===== src/rtl/l2_port_arbiter_if.sv =====
// Line-transaction port shared by the cache requesters and physical memory.
// master = side that issues read/write, slave = side that answers with resp/rdata.
interface l2_port_arbiter_if #(
  parameter int unsigned ADDR_W = 32,
  parameter int unsigned LINE_W = 256
);
  logic              read;
  logic              write;
  logic [ADDR_W-1:0] address;
  logic [LINE_W-1:0] wdata;
  logic              resp;
  logic [LINE_W-1:0] rdata;

  modport master (output read, write, address, wdata, input resp, rdata);
  modport slave  (input read, write, address, wdata, output resp, rdata);
endinterface


===== src/rtl/l2_port_arbiter.sv =====
// l2_port_arbiter: shares one pmem line port between the I-cache and D-cache.
// Fixed D-over-I priority with a starvation limit guaranteeing I progress.
// pmem request outputs are registered; x_resp is pmem_resp gated by the grant.
// Optional macro L2_ARB_STATS_EN adds grant and wait-cycle counters.
module l2_port_arbiter #(
  parameter int unsigned ADDR_W       = 32,
  parameter int unsigned LINE_W       = 256,
  parameter int unsigned STARVE_LIMIT = 4
) (
  input  logic              clk,
  input  logic              rst_n,
  l2_port_arbiter_if.slave  i_port,
  l2_port_arbiter_if.slave  d_port,
  l2_port_arbiter_if.master pmem_port
`ifdef L2_ARB_STATS_EN
  ,
  output logic [31:0]       stat_i_grants,
  output logic [31:0]       stat_d_grants,
  output logic [31:0]       stat_wait_cycles
`endif
);

  localparam int unsigned CNT_W = 4;

  typedef enum logic [1:0] {
    ST_IDLE    = 2'd0,
    ST_GRANT_I = 2'd1,
    ST_GRANT_D = 2'd2
  } state_t;

  state_t              r_state;
  state_t              w_state_nxt;
  logic [CNT_W-1:0]    r_starve_cnt;
  logic [CNT_W-1:0]    w_starve_nxt;
  logic                r_pmem_read;
  logic                w_pmem_read_nxt;
  logic                r_pmem_write;
  logic                w_pmem_write_nxt;
  logic [ADDR_W-1:0]   r_pmem_address;
  logic [ADDR_W-1:0]   w_pmem_address_nxt;
  logic [LINE_W-1:0]   r_pmem_wdata;
  logic [LINE_W-1:0]   w_pmem_wdata_nxt;

  logic                w_i_pend;
  logic                w_d_pend;
  logic                w_grant_d;
  logic                w_grant_i;

  assign w_i_pend  = i_port.read | i_port.write;
  assign w_d_pend  = d_port.read | d_port.write;
  // D wins unless I has already been passed over STARVE_LIMIT times in a row.
  assign w_grant_d = (r_state == ST_IDLE) && w_d_pend &&
                     (!w_i_pend || (r_starve_cnt < CNT_W'(STARVE_LIMIT)));
  assign w_grant_i = (r_state == ST_IDLE) && !w_grant_d && w_i_pend;

  // State and registered pmem request
  always_ff @(posedge clk or negedge rst_n) begin
    if (!rst_n) begin
      r_state        <= ST_IDLE;
      r_starve_cnt   <= '0;
      r_pmem_read    <= 1'b0;
      r_pmem_write   <= 1'b0;
      r_pmem_address <= '0;
      r_pmem_wdata   <= '0;
    end else begin
      r_state        <= w_state_nxt;
      r_starve_cnt   <= w_starve_nxt;
      r_pmem_read    <= w_pmem_read_nxt;
      r_pmem_write   <= w_pmem_write_nxt;
      r_pmem_address <= w_pmem_address_nxt;
      r_pmem_wdata   <= w_pmem_wdata_nxt;
    end
  end

  // Arbitration in IDLE; hold the request until pmem_resp while granted
  always_comb begin
    w_state_nxt        = r_state;
    w_starve_nxt       = r_starve_cnt;
    w_pmem_read_nxt    = r_pmem_read;
    w_pmem_write_nxt   = r_pmem_write;
    w_pmem_address_nxt = r_pmem_address;
    w_pmem_wdata_nxt   = r_pmem_wdata;
    case (r_state)
      ST_IDLE: begin
        if (w_grant_d) begin
          w_state_nxt        = ST_GRANT_D;
          w_starve_nxt       = !w_i_pend ? '0 :
                               (r_starve_cnt == {CNT_W{1'b1}}) ? r_starve_cnt :
                               r_starve_cnt + CNT_W'(1);
          w_pmem_write_nxt   = d_port.write;
          w_pmem_read_nxt    = d_port.read & ~d_port.write;
          w_pmem_address_nxt = d_port.address;
          w_pmem_wdata_nxt   = d_port.wdata;
        end else if (w_grant_i) begin
          w_state_nxt        = ST_GRANT_I;
          w_starve_nxt       = '0;
          w_pmem_write_nxt   = i_port.write;
          w_pmem_read_nxt    = i_port.read & ~i_port.write;
          w_pmem_address_nxt = i_port.address;
          w_pmem_wdata_nxt   = i_port.wdata;
        end
      end
      ST_GRANT_I, ST_GRANT_D: begin
        if (pmem_port.resp) begin
          w_state_nxt      = ST_IDLE;
          w_pmem_read_nxt  = 1'b0;
          w_pmem_write_nxt = 1'b0;
        end
      end
      default: begin
        w_state_nxt      = ST_IDLE;
        w_pmem_read_nxt  = 1'b0;
        w_pmem_write_nxt = 1'b0;
      end
    endcase
  end

  assign pmem_port.read    = r_pmem_read;
  assign pmem_port.write   = r_pmem_write;
  assign pmem_port.address = r_pmem_address;
  assign pmem_port.wdata   = r_pmem_wdata;

  // Completion only reaches the granted requester; read data is broadcast.
  assign i_port.resp  = pmem_port.resp & (r_state == ST_GRANT_I);
  assign d_port.resp  = pmem_port.resp & (r_state == ST_GRANT_D);
  assign i_port.rdata = pmem_port.rdata;
  assign d_port.rdata = pmem_port.rdata;

`ifdef L2_ARB_STATS_EN
  logic [31:0] r_stat_i;
  logic [31:0] r_stat_d;
  logic [31:0] r_stat_w;
  logic        w_wait;

  assign w_wait = ((r_state == ST_IDLE)    && w_d_pend && w_i_pend) ||
                  ((r_state == ST_GRANT_I) && w_d_pend) ||
                  ((r_state == ST_GRANT_D) && w_i_pend);

  // Free-running wrap-around statistics counters
  always_ff @(posedge clk or negedge rst_n) begin
    if (!rst_n) begin
      r_stat_i <= '0;
      r_stat_d <= '0;
      r_stat_w <= '0;
    end else begin
      if (w_grant_i) r_stat_i <= r_stat_i + 32'd1;
      if (w_grant_d) r_stat_d <= r_stat_d + 32'd1;
      if (w_wait)    r_stat_w <= r_stat_w + 32'd1;
    end
  end

  assign stat_i_grants    = r_stat_i;
  assign stat_d_grants    = r_stat_d;
  assign stat_wait_cycles = r_stat_w;
`endif

endmodule


===== src/flat_wrapper.sv =====
// flat-port wrapper written by rule: the top's interface ports become plain ports
module l2_port_arbiter_flat 
#(
  parameter int unsigned ADDR_W       = 32,
  parameter int unsigned LINE_W       = 256,
  parameter int unsigned STARVE_LIMIT = 4
)
  (clk, rst_n, i_port_read, i_port_write, i_port_address, i_port_wdata, i_port_resp, i_port_rdata, d_port_read, d_port_write, d_port_address, d_port_wdata, d_port_resp, d_port_rdata, pmem_port_read, pmem_port_write, pmem_port_address, pmem_port_wdata, pmem_port_resp, pmem_port_rdata);
  l2_port_arbiter_if #(.ADDR_W(ADDR_W), .LINE_W(LINE_W)) i_port_i ();
  l2_port_arbiter_if #(.ADDR_W(ADDR_W), .LINE_W(LINE_W)) d_port_i ();
  l2_port_arbiter_if #(.ADDR_W(ADDR_W), .LINE_W(LINE_W)) pmem_port_i ();
  input  logic clk;
  input  logic rst_n;
  input wire logic [$bits(i_port_i.read)-1:0] i_port_read;
  input wire logic [$bits(i_port_i.write)-1:0] i_port_write;
  input wire logic [$bits(i_port_i.address)-1:0] i_port_address;
  input wire logic [$bits(i_port_i.wdata)-1:0] i_port_wdata;
  output wire logic [$bits(i_port_i.resp)-1:0] i_port_resp;
  output wire logic [$bits(i_port_i.rdata)-1:0] i_port_rdata;
  input wire logic [$bits(d_port_i.read)-1:0] d_port_read;
  input wire logic [$bits(d_port_i.write)-1:0] d_port_write;
  input wire logic [$bits(d_port_i.address)-1:0] d_port_address;
  input wire logic [$bits(d_port_i.wdata)-1:0] d_port_wdata;
  output wire logic [$bits(d_port_i.resp)-1:0] d_port_resp;
  output wire logic [$bits(d_port_i.rdata)-1:0] d_port_rdata;
  output wire logic [$bits(pmem_port_i.read)-1:0] pmem_port_read;
  output wire logic [$bits(pmem_port_i.write)-1:0] pmem_port_write;
  output wire logic [$bits(pmem_port_i.address)-1:0] pmem_port_address;
  output wire logic [$bits(pmem_port_i.wdata)-1:0] pmem_port_wdata;
  input wire logic [$bits(pmem_port_i.resp)-1:0] pmem_port_resp;
  input wire logic [$bits(pmem_port_i.rdata)-1:0] pmem_port_rdata;
  assign i_port_i.read = i_port_read;
  assign i_port_i.write = i_port_write;
  assign i_port_i.address = i_port_address;
  assign i_port_i.wdata = i_port_wdata;
  assign i_port_resp = i_port_i.resp;
  assign i_port_rdata = i_port_i.rdata;
  assign d_port_i.read = d_port_read;
  assign d_port_i.write = d_port_write;
  assign d_port_i.address = d_port_address;
  assign d_port_i.wdata = d_port_wdata;
  assign d_port_resp = d_port_i.resp;
  assign d_port_rdata = d_port_i.rdata;
  assign pmem_port_read = pmem_port_i.read;
  assign pmem_port_write = pmem_port_i.write;
  assign pmem_port_address = pmem_port_i.address;
  assign pmem_port_wdata = pmem_port_i.wdata;
  assign pmem_port_i.resp = pmem_port_resp;
  assign pmem_port_i.rdata = pmem_port_rdata;
  l2_port_arbiter #(.ADDR_W(ADDR_W), .LINE_W(LINE_W), .STARVE_LIMIT(STARVE_LIMIT)) u_core (.clk(clk), .rst_n(rst_n), .i_port(i_port_i), .d_port(d_port_i), .pmem_port(pmem_port_i));
endmodule

===== config.mk =====
export PLATFORM = ihp-sg13g2
export DESIGN_NAME = l2_port_arbiter_flat
export DESIGN_NICKNAME = d
export VERILOG_FILES = /design/src/rtl/l2_port_arbiter_if.sv /design/src/rtl/l2_port_arbiter.sv /design/src/flat_wrapper.sv
export SDC_FILE = /design/constraint.sdc
export NUM_CORES = 1
export LEC_CHECK = 0
export ABC_AREA = 1
export BUFFER_PORTS_ARGS = -buffer_cell sg13g2_buf_2
export CAP_MARGIN = 15
export CORE_AREA = 18 18 546 549
export DETAILED_ROUTE_END_ITERATION = 6
export DIE_AREA = 0 0 564 567
export PLACE_DENSITY_LB_ADDON = 0.3
export SYNTH_ARGS = -nofsm -noshare
export SYNTH_HDL_FRONTEND = slang
export SYNTH_SLANG_ARGS = --single-unit
export TNS_END_PERCENT = 100

===== constraint.sdc =====
create_clock -name clk -period 1.5 [get_ports clk]
set_clock_uncertainty 0.1 [all_clocks]
set_input_delay 0 -clock clk [delete_from_list [all_inputs] [get_ports clk]]
set_output_delay 0 -clock clk [all_outputs]
set_load 0.02 [all_outputs]

==> summary.txt, run 1 <==
Critical path
  – Worst Path Required: 1.58 ns
  – Critical Path AT: 1.49 ns
  – WS Path Type: flop to flop
  – Max FO, Critical Path: 8
  – Critical-path cell list: nor2b_2 > nor2b_2 > o21ai_1 > buf_1 > buf_8 > buf_1 > buf_4 > buf_1 > nand3_1 > nand3_1
  – Slowest CP cell: dfrbpq_1
  – Most used cell, CP: buf_1
  – Critical Path End Type: flop
  – Max incr delay on CP: 0.17 ns
  – CP startpoint kind: flop

Pwr
  – Clock share of power: 0.163
  – Internal: 29.7 mW
  – Pleak: 14,600 nW
  – PD cells: 877 nW/µm²
  – P_sw: 16.4 mW
  – Combinational power share: 0.454
  – Sw frac: 0.356
  – Worst vdd ir: 38.2 mV
  – Flop pwr share: 0.383
  – Total Power: 46.2 mW

Synthesis
  – Synthesized instance count: 2,137
  – Unique masters post-synth: 19
  – Synthesized area per cell: 13.9 µm²
  – Seq/Total Area, Yosys: 0.486
  – Synth warnings: 1
  – Synthesized Nets: 2,976
  – Top_reg_cell synth: dfrbpq_1
  – #FFs+latches synth: 295
  – Mapped Area: 29,800 µm²

STA
  – RSZ-0062 raised after global routing: true
  – Final period util: 0.936
  – Max-fanout violation count: 0
  – Fin crit period: 1.40 ns
  – Fmax: 712 MHz
  – Slew margin rel.: 0.823
  – Hold Fails Final Rpt: 0
  – Worst-Margin Slew: 0.445 ns
  – Fin. max-slew vios: 0
  – Final setup violation count: 0

GRT
  – Vias in the first global route: 21,000
  – First-pass GRT wire length: 256,000 µm
  – Total Routing Usage GR: 0.0787
  – Grt ovf: 0
  – Initial antenna violation count: 28
  – Pin count of the biggest net entering global routing: 9

Placed design
  – Gpl congestion: 0.769
  – DP HPWL: 171,000 µm
  – Port Buf Inserts: 874

Floorplan
  – Die Ht: 567 µm
  – Initial cell density of the core: 0.107
  – # rows: 140
  – CORE AREA: 279,000 µm²
  – Well Taps: 0
  – DIE AREA: 320,000 µm²
  – Ports: 1,643
  – DIE WIDTH: 564 µm

CTS
  – H-tree Lvls: 3
  – Root Driver: buf_16
  – Worst-case clock buffer depth: 3
  – Latest clock arrival within the worst-skew pair: 0.30 ns
  – CTS tree: built
  – CTS Buf Count: 46
  – # clock sinks: 295
  – Clk pin slew, worst setup/hold paths: 0.03 ns

Detailed routing
  – WL final: 209,000 µm
  – DRC viols: 0
  – Metal2 WL: 108,000 µm
  – ANT nets after route: 0
  – WL/cell: 57.5 µm
  – WL Metal3: 84,400 µm
  – Metal4 wire length: 16,100 µm
  – Vias post-DR: 21,500
  – Vias/cell: 5.91
  – Drt first pass iters: 4
  – Drt initial violations: 1,381

Flow run
  – Max-Cap Viols: 0

Layout
  – Area Growth Syn to Fin: 76.8%
  – Filler instances: 19,900
  – Layout cell share with drive strength beyond 1: 0.316
  – Commonest cells after routing, fill and taps aside: 928 x buf_2, 840 x dlygate4sd3_1, 580 x nand3_1, 578 x nand2_1, 293 x dfrbpq_1
  – Commonest non-fill, non-tap cell in the layout: buf_2
  – Nets: 4,447
  – Final Util: 0.189

Status
  – Status: complete, no violations

Hold path
  – Min-Delay Path Class: input pin to flop
-- final cells by class --
class	instances	area (µm²)	area share
Timing Repair Buffer	2064	26000	0.494
Sequential cell	295	14500	0.275
Multi-Input combinational cell	1191	9780	0.186
Clock buffer	49	2220	0.0422
Antenna cell	19	103	0.00196
Inverter	10	68.9	0.00131
Clock inverter	1	5.44	0.000103
-- state kept, by name (all words and copies together) (netlist names) --
| signal | count |
|---|---|
| u_core.pmem_port.address | 32 |
| u_core.pmem_port.read | 1 |
| u_core.pmem_port.wdata | 256 |
| u_core.pmem_port.write | 1 |
| u_core.r_starve_cnt | 3 |
| u_core.r_state | 2 |
-- routing by layer --
| layer | share of wire | global-route usage |
|---|---|---|
| Metal2 | 0.52 | 0.185 |
| Metal3 | 0.40 | 0.115 |
| Metal4 | 0.077 | 0.0236 |
| Metal5 | 0.0023 | 0.000608 |
-- kinds of logic (layout without fill, tap and decap cells) --
family / Yosys count / after routing / share of synthesized area
other: 0 / 19 / 0
buffers and inverters: 651 / 2124 / 0.187
and+or+nand+nor: 1183 / 1183 / 0.325
AOI/OAI and AO/OA: 8 / 8 / 0.00244
DFF: 295 / 295 / 0.486
-- cell usage after synthesis (2+ instances only) --
library cell	count	area share
nand2_1	586	0.14
nand3_1	580	0.18
buf_1	538	0.13
dfrbpq_1	295	0.49
buf_2	53	0.016
buf_8	37	0.029
buf_4	11	0.0054
inv_1	9	0.0016
nor2_1	6	0.0015
o21ai_1	5	0.0015
nor2_2	4	0.0015
a21oi_1	3	0.00091
buf_16	2	0.0030
nor2b_1	2	0.00061
nor3_1	2	0.00061
-- critical path, delay by kind of cell, from the launching register on --
kind / cells / cell delay [ns]
buf+inv: 5 / 0.60
compound gates: 1 / 0.07
flops: 1 / 0.17
simple gates: 4 / 0.33
-- power groups by stage --
stage	combinational [mW]	clock, mW	sequential (mW)
after floorplan	7.77	0	19.4
after global placement	18.5	0	17.7
after detailed placement	18.5	0	17.8
after CTS	20.3	7.66	17.7
after global routing	22.9	7.97	18.0
final	21.0	7.53	17.7
-- worst paths after layout --
check	from	end	slack, ns	cells past startpoint
max in group asynchronous	rst_n	u_core.pmem_port.wdata[211]	0.42	5
setup / recovery	u_core.r_starve_cnt[2]	u_core.pmem_port.wdata[10]	0.1	10
hold reg to reg	u_core.pmem_port.write	u_core.pmem_port.write	0.20	2
hold / removal	d_port_read	u_core.r_state[1]	0.12	5
min in group asynchronous	rst_n	u_core.pmem_port.wdata[80]	0.34	3
setup reg to reg	u_core.r_starve_cnt[2]	u_core.pmem_port.wdata[10]	0.1	10
-- stage by stage --
stage | setup TNS [ns] | hold WS, ns | instances | cell area [µm²] | setup WS, ns
after floorplan | 0 | -0.00860 | 2137 | 29800 | 0.329
after global placement | -2.56 | -0.0999 | 2716 | 36200 | -0.109
after detailed placement | -9.63 | -0.0999 | 2719 | 36200 | -0.238
after CTS | -0.0952 | -0.314 | 3325 | 47500 | -0.0199
after global routing | -0.0193 | 0.0734 | 3629 | 52600 | -0.0107
final | 0 | 0.117 | 3629 | 52600 | 0.0957
-- what timing repair did --
action | CTS | global route
gates resized for setup | 10 | 55
endpoints found under the hold margin | 810 | 285
setup endpoints to repair | 108 | 206
pin swaps | 1 | 5
setup buffers | 1 | 1
hold buffers | 555 | 285
(Power assumes the default switching activity.)
==> inputs of run 2 (changes only) <==
Settings changed: SETUP_SLACK_MARGIN from default to 0.4.
==> summary.txt, run 2 (synthesis results as in run 1) <==
Status
  – Status: finished with violations
  – Failing checks: negative hold slack

Pwr
  – Worst vdd ir: 72.7 mV (+90%)
  – PD cells: 948 nW/µm² (+8.1%)
  – Total Power: 54.1 mW (+17%)
  – Pleak: 14,500 nW (-0.97%)

Detailed routing
  – Vias/cell: 6.00 (+1.5%)
  – WL final: 236,000 µm (+13%)
  – ANT nets after route: 0 (unchanged)
  – WL/cell: 64.2 µm (+12%)
  – DRC viols: 0 (unchanged)
  – Drt initial violations: 1,565 (+13%)
  – Vias post-DR: 22,100 (+2.8%)
  – Drt first pass iters: 5 (+1)

Critical path
  – Critical Path AT: 1.51 ns (+0.02 ns)
  – Max FO, Critical Path: 8 (unchanged)
  – Worst Path Required: 1.58 ns (about the same)
  – Critical-path cell list: nor2_2 > nor2b_2 > o21ai_1 > inv_4 > buf_2 > buf_8 > buf_8 > buf_8 > buf_2 > nand2_1 > nand3_1
  – Most used cell, CP: buf_8
  – Max incr delay on CP: 0.18 ns (about the same)
  – WS Path Type: flop to flop
  – Critical Path End Type: flop
  – CP startpoint kind: flop
  – Slowest CP cell: dfrbpq_2

Floorplan
  – Initial cell density of the core: 0.107 (unchanged)
  – # rows: 140 (unchanged)
  – Die Ht: 567 µm (unchanged)
  – CORE AREA: 279,000 µm² (unchanged)
  – Well Taps: 0 (unchanged)
  – DIE WIDTH: 564 µm (unchanged)
  – DIE AREA: 320,000 µm² (unchanged)
  – Ports: 1,643 (unchanged)

CTS
  – # clock sinks: 295 (unchanged)
  – Latest clock arrival within the worst-skew pair: 0.30 ns (about the same)
  – Root Driver: buf_16
  – Clk pin slew, worst setup/hold paths: 0.03 ns (about the same)
  – CTS Buf Count: 46 (unchanged)
  – H-tree Lvls: 3 (unchanged)
  – CTS tree: built
  – Worst-case clock buffer depth: 3 (unchanged)

STA
  – Final setup violation count: 0 (unchanged)
  – RSZ-0062 raised after global routing: true
  – Fin. max-slew vios: 0 (unchanged)
  – Final period util: 0.954 (+0.0177)
  – Worst-Margin Slew: 0.549 ns (+0.105 ns)
  – Slew margin rel.: 0.781 (-0.0419)
  – Fin crit period: 1.43 ns (+0.0265 ns)
  – Post-route setup slack: 0.0692 ns (-0.0265 ns)
  – Max-fanout violation count: 0 (unchanged)
  – Hold Fails Final Rpt: 1 (+1)
  – Fmax: 699 MHz (-1.9%)
  – Fin Hold WS: -0.163 ns (-0.280 ns)

GRT
  – First-pass GRT wire length: 283,000 µm (+10%)
  – Total Routing Usage GR: 0.0890 (+0.0102)
  – Vias in the first global route: 21,300 (+1.3%)
  – Initial antenna violation count: 49 (+75%)
  – Grt ovf: 0 (unchanged)
  – Pin count of the biggest net entering global routing: 9 (unchanged)

Layout
  – Max reg flops: 256 (unchanged)
  – Nets: 4,478 (+0.70%)
  – Filler instances: 19,600 (-1.8%)
  – Commonest cells after routing, fill and taps aside: 936 x buf_2, 838 x dlygate4sd3_1, 580 x nand3_1, 378 x nand2_1, 293 x dfrbpq_1
  – Layout cell share with drive strength beyond 1: 0.387 (+0.0715)
  – Commonest non-fill, non-tap cell in the layout: buf_2
  – Area Growth Syn to Fin: 91.8%

Placed design
  – DP HPWL: 195,000 µm (+14%)
  – Pre-CTS WS: -0.149 ns (+0.0896 ns)
  – Port Buf Inserts: 874 (unchanged)
  – Gpl congestion: 0.743 (-3.4%)

Flow run
  – Max-Cap Viols: 0 (unchanged)

Hold path
  – Min-Delay Path Class: input pin to flop
[run 2: cell count changes in the layout (fill, tap and decap cells not counted), sizes merged]
cell,change
antennanp,+16
buf,+33
dlygate4sd3,-2
[run 2: report_power, final]
| group | switching, mW | internal, mW |
|---|---|---|
| Sequential | 1.90 | 16.2 |
| Clock | 2.85 | 4.76 |
| Combinational | 14.5 | 13.9 |
| Total | 19.2 | 34.9 |
[run 2: layout make-up]
| class | instances | area [µm²] | area share |
|---|---|---|---|
| clock inverters | 1 | 5.44 | 0.0000954 |
| repair buffers | 2095 | 29600 | 0.519 |
| flip-flops and latches | 295 | 14500 | 0.253 |
| clock buffers | 49 | 2220 | 0.0389 |
| diodes | 35 | 191 | 0.00334 |
| inverters | 10 | 65.3 | 0.00114 |
| multi-input cells | 1191 | 10500 | 0.184 |
[run 2: routing by layer]
layer	vias to the layer above	global-route usage	wire, µm
Metal1	9785	-	-
Metal2	11000	0.194	113000
Metal3	1116	0.140	101000
Metal4	168	0.0297	20700
Metal5	-	0.000933	1030
[run 2: worst paths after layout]
path                                            start                     endpoint  slack [ns]  cells past startpoint
worst max-delay path                u_core.r_state[0]  u_core.pmem_port.wdata[237]        0.07                     11
worst min-delay path                     i_port_write       u_core.pmem_port.write       -0.16                      3
worst max register to register      u_core.r_state[0]  u_core.pmem_port.wdata[237]        0.07                     11
worst min register to register  u_core.pmem_port.read        u_core.pmem_port.read        0.20                      2
max in group asynchronous                       rst_n   u_core.pmem_port.wdata[37]        0.34                      6
min in group asynchronous                       rst_n  u_core.pmem_port.wdata[119]        0.11                      3
[run 2: what timing repair did]
item                                   in CTS  in global routing
pin swaps                                  20                 60
setup buffers                              22                 19
endpoints found under the hold margin     812                281
setup endpoints to repair                 296                330
hold buffers                              558                280
gates resized for setup                   217                370
[run 2: critical path, delay by kind of cell, from the launching register on]
family	cells	cell delay, ns
AOI/OAI and AO/OA	1	0.13
buffers and inverters	6	0.49
and+or+nand+nor	4	0.40
DFF	1	0.18
[run 2: per-stage QoR]
stage          instances  hold slack, ns  TNS (ns)  cell area (µm²)  utilization
2_1_floorplan       2137        -0.00860         0            29800            -
3_3_place_gp        2708         -0.0999    -0.936            35800        0.128
3_5_place_dp        2712         -0.0999     -4.63            35800        0.128
4_1_cts             3342          -0.293         0            49200        0.176
5_1_grt             3671          -0.224   -0.0312            57100        0.204
6_report            3676          -0.163         0            57100        0.204
==> inputs of run 3 (changes only) <==
--- a/constraint.sdc
+++ b/constraint.sdc
@@ -4,2 +4,2 @@
 set_output_delay 0 -clock clk [all_outputs]
-set_load 0.02 [all_outputs]
+set_load 0.05 [all_outputs]
==> summary.txt, run 3 (synthesis results as in run 1) <==
Floorplan
  – Initial cell density of the core: 0.107 (unchanged)
  – DIE WIDTH: 564 µm (unchanged)
  – Ports: 1,643 (unchanged)
  – DIE AREA: 320,000 µm² (unchanged)
  – CORE AREA: 279,000 µm² (unchanged)
  – # rows: 140 (unchanged)
  – Well Taps: 0 (unchanged)
  – Die Ht: 567 µm (unchanged)

Detailed routing
  – Vias post-DR: 22,000 (-0.36%)
  – ANT nets after route: 0 (unchanged)
  – DRC viols: 0 (unchanged)
  – Vias/cell: 5.98 (-0.33%)
  – Drt initial violations: 1,626 (+3.9%)
  – WL final: 237,000 µm (+0.22%)
  – WL/cell: 64.4 µm (+0.24%)
  – Drt first pass iters: 4 (-1)

Pwr
  – Combinational power share: 0.563 (+0.038)
  – Internal: 34.9 mW (+0.12%)
  – Sw frac: 0.407 (+0.0517)
  – Worst vdd ir: 77.4 mV (+6.4%)
  – P_sw: 24.0 mW (+25%)
  – Flop pwr share: 0.307 (-0.027)
  – Pleak: 14,500 nW (about the same)
  – PD cells: 1030 nW/µm² (+8.9%)
  – Clock share of power: 0.129 (-0.012)

Layout
  – Layout cell share with drive strength beyond 1: 0.387 (about the same)
  – Filler instances: 19,600 (+0.092%)
  – Commonest non-fill, non-tap cell in the layout: buf_2
  – Final Util: 0.204 (about the same)
  – Nets: 4,477 (-0.022%)
  – Max reg flops: 256 (unchanged)
  – Area Growth Syn to Fin: 91.7% (about the same)
  – Commonest cells after routing, fill and taps aside: 936 x buf_2, 837 x dlygate4sd3_1, 580 x nand3_1, 378 x nand2_1, 293 x dfrbpq_1
  – Final Cell Area: 57,100 µm² (about the same)

CTS
  – Worst-case clock buffer depth: 3 (unchanged)
  – Latest clock arrival within the worst-skew pair: 0.30 ns (about the same)
  – # clock sinks: 295 (unchanged)
  – Clk pin slew, worst setup/hold paths: 0.03 ns (about the same)
  – Root Driver: buf_16
  – H-tree Lvls: 3 (unchanged)
  – CTS tree: built
  – CTS Buf Count: 46 (unchanged)

STA
  – Final setup violation count: 0 (unchanged)
  – Slew margin rel.: 0.698 (-0.0829)
  – Fmax: 706 MHz (+1.0%)
  – Fin Hold WS: -0.163 ns (+0.000439 ns)
  – Fin crit period: 1.42 ns (-0.0143 ns)
  – Hold Fails Final Rpt: 5 (+4)
  – Max-fanout violation count: 0 (unchanged)
  – Final period util: 0.944 (-0.00951)
  – Worst-Margin Slew: 0.757 ns (+0.208 ns)
  – RSZ-0062 raised after global routing: true
  – Post-route setup slack: 0.0834 ns (+0.0143 ns)
  – Fin. max-slew vios: 0 (unchanged)
  – Setup TNS: 0 ns (unchanged)

Placed design
  – Pre-CTS WS: -0.149 ns (unchanged)
  – Area after DPL: 35,800 µm² (unchanged)
  – DP HPWL: 195,000 µm (unchanged)
  – Gpl congestion: 0.743 (unchanged)
  – Port Buf Inserts: 874 (unchanged)

GRT
  – Initial antenna violation count: 44 (-10%)
  – Metal4 usage: 0.0273 (-0.00239)
  – Metal2 Usage GRT: 0.197 (+0.00282)
  – Vias in the first global route: 21,300 (-0.071%)
  – Total Routing Usage GR: 0.0892 (+0.000176)
  – First-pass GRT wire length: 283,000 µm (+0.16%)
  – Metal3 Use GR: 0.140 (+0.000290)
  – Grt ovf: 0 (unchanged)
  – Pin count of the biggest net entering global routing: 9 (unchanged)
  – Gr busiest metal: Metal2

Critical path
  – Worst Path Required: 1.59 ns (about the same)
  – Max FO, Critical Path: 8 (unchanged)
  – R2r endpoint: u_core.pmem_port.wdata[252]
  – R2R Setup Slk: 0.08 ns (about the same)
  – CP startpoint kind: flop
  – Worst reg-to-reg path cell count: 11 (unchanged)
  – WS Path Type: flop to flop
  – Critical Path End Type: flop
  – RR Startpoint: u_core.r_state[0]
  – Critical Path AT: 1.50 ns (about the same)

Hold path
  – Hold EP: u_core.pmem_port.write
  – Min-Delay Path Class: input pin to flop
  – Hold-critical path depth: 3 (unchanged)
  – Hold_sp: i_port_write

Status
  – Failing checks: negative hold slack
  – Status: finished with violations

Flow run
  – Max-Cap Viols: 0 (unchanged)
run 3: worst max-delay path: stages (launching register included):
cell,delay [ns]
dfrbpq_2,0.18
nor2_2,0.08
nor2b_2,0.13
o21ai_1,0.13
inv_4,0.06
buf_2,0.08
buf_8,0.07
buf_8,0.08
buf_8,0.08
buf_2,0.12
nand2_1,0.11
nand3_1,0.07
run 3: cell type report:
| class | instances | area (µm²) | share of cell area |
|---|---|---|---|
| clock buffer | 49 | 2220 | 0.0390 |
| multi-input combinational | 1191 | 10500 | 0.184 |
| timing repair buffer | 2094 | 29600 | 0.519 |
| clock inverter | 1 | 5.44 | 0.0000954 |
| inverter | 10 | 65.3 | 0.00114 |
| antenna | 35 | 191 | 0.00334 |
| sequential | 295 | 14500 | 0.253 |
run 3: worst max path at each step:
stage	from	endpoint
floorplan	u_core.r_state[0]	u_core.pmem_port.address[13]
global placement	u_core.r_state[0]	u_core.pmem_port.wdata[121]
detailed placement	u_core.r_state[0]	u_core.pmem_port.wdata[135]
CTS	u_core.r_state[1]	u_core.pmem_port.wdata[232]
global route	u_core.r_state[0]	u_core.pmem_port.wdata[74]
finish	u_core.r_state[0]	u_core.pmem_port.wdata[252]
run 3: power by group through the flow:
stage          Sequential [mW]  Combinational, mW  Clock, mW
3_3_place_gp              17.9               23.3          0
5_1_grt                   18.4               35.2       8.03
3_5_place_dp              18.0               23.2          0
2_1_floorplan             23.3               8.57          0
4_1_cts                   18.0               28.7       7.73
6_report                  18.1               33.2       7.63
run 3: metrics by stage:
step                hold WS (ns)  power [mW]  std cells
CTS                       -0.292        54.4       3342
detailed placement       -0.0997        41.2       2712
global route              -0.224        61.7       3670
finish                    -0.163        58.9       3675
floorplan               -0.00299        31.9       2137
global placement         -0.0997        41.2       2708
run 3: what timing repair did:
action | CTS | global route
pin swaps | 20 | 60
hold endpoints to repair | 807 | 280
gates resized for setup | 217 | 370
setup buffers | 22 | 19
hold buffers | 558 | 279
endpoints found under the setup margin | 297 | 330
gates cloned | 0 | 0
run 3: per-layer routing:
metal   wire length, µm  vias to the layer above
Metal1                -                     9780
Metal4            19200                      123
Metal2           115000                    11000
Metal3           102000                     1106
Metal5              783                        -
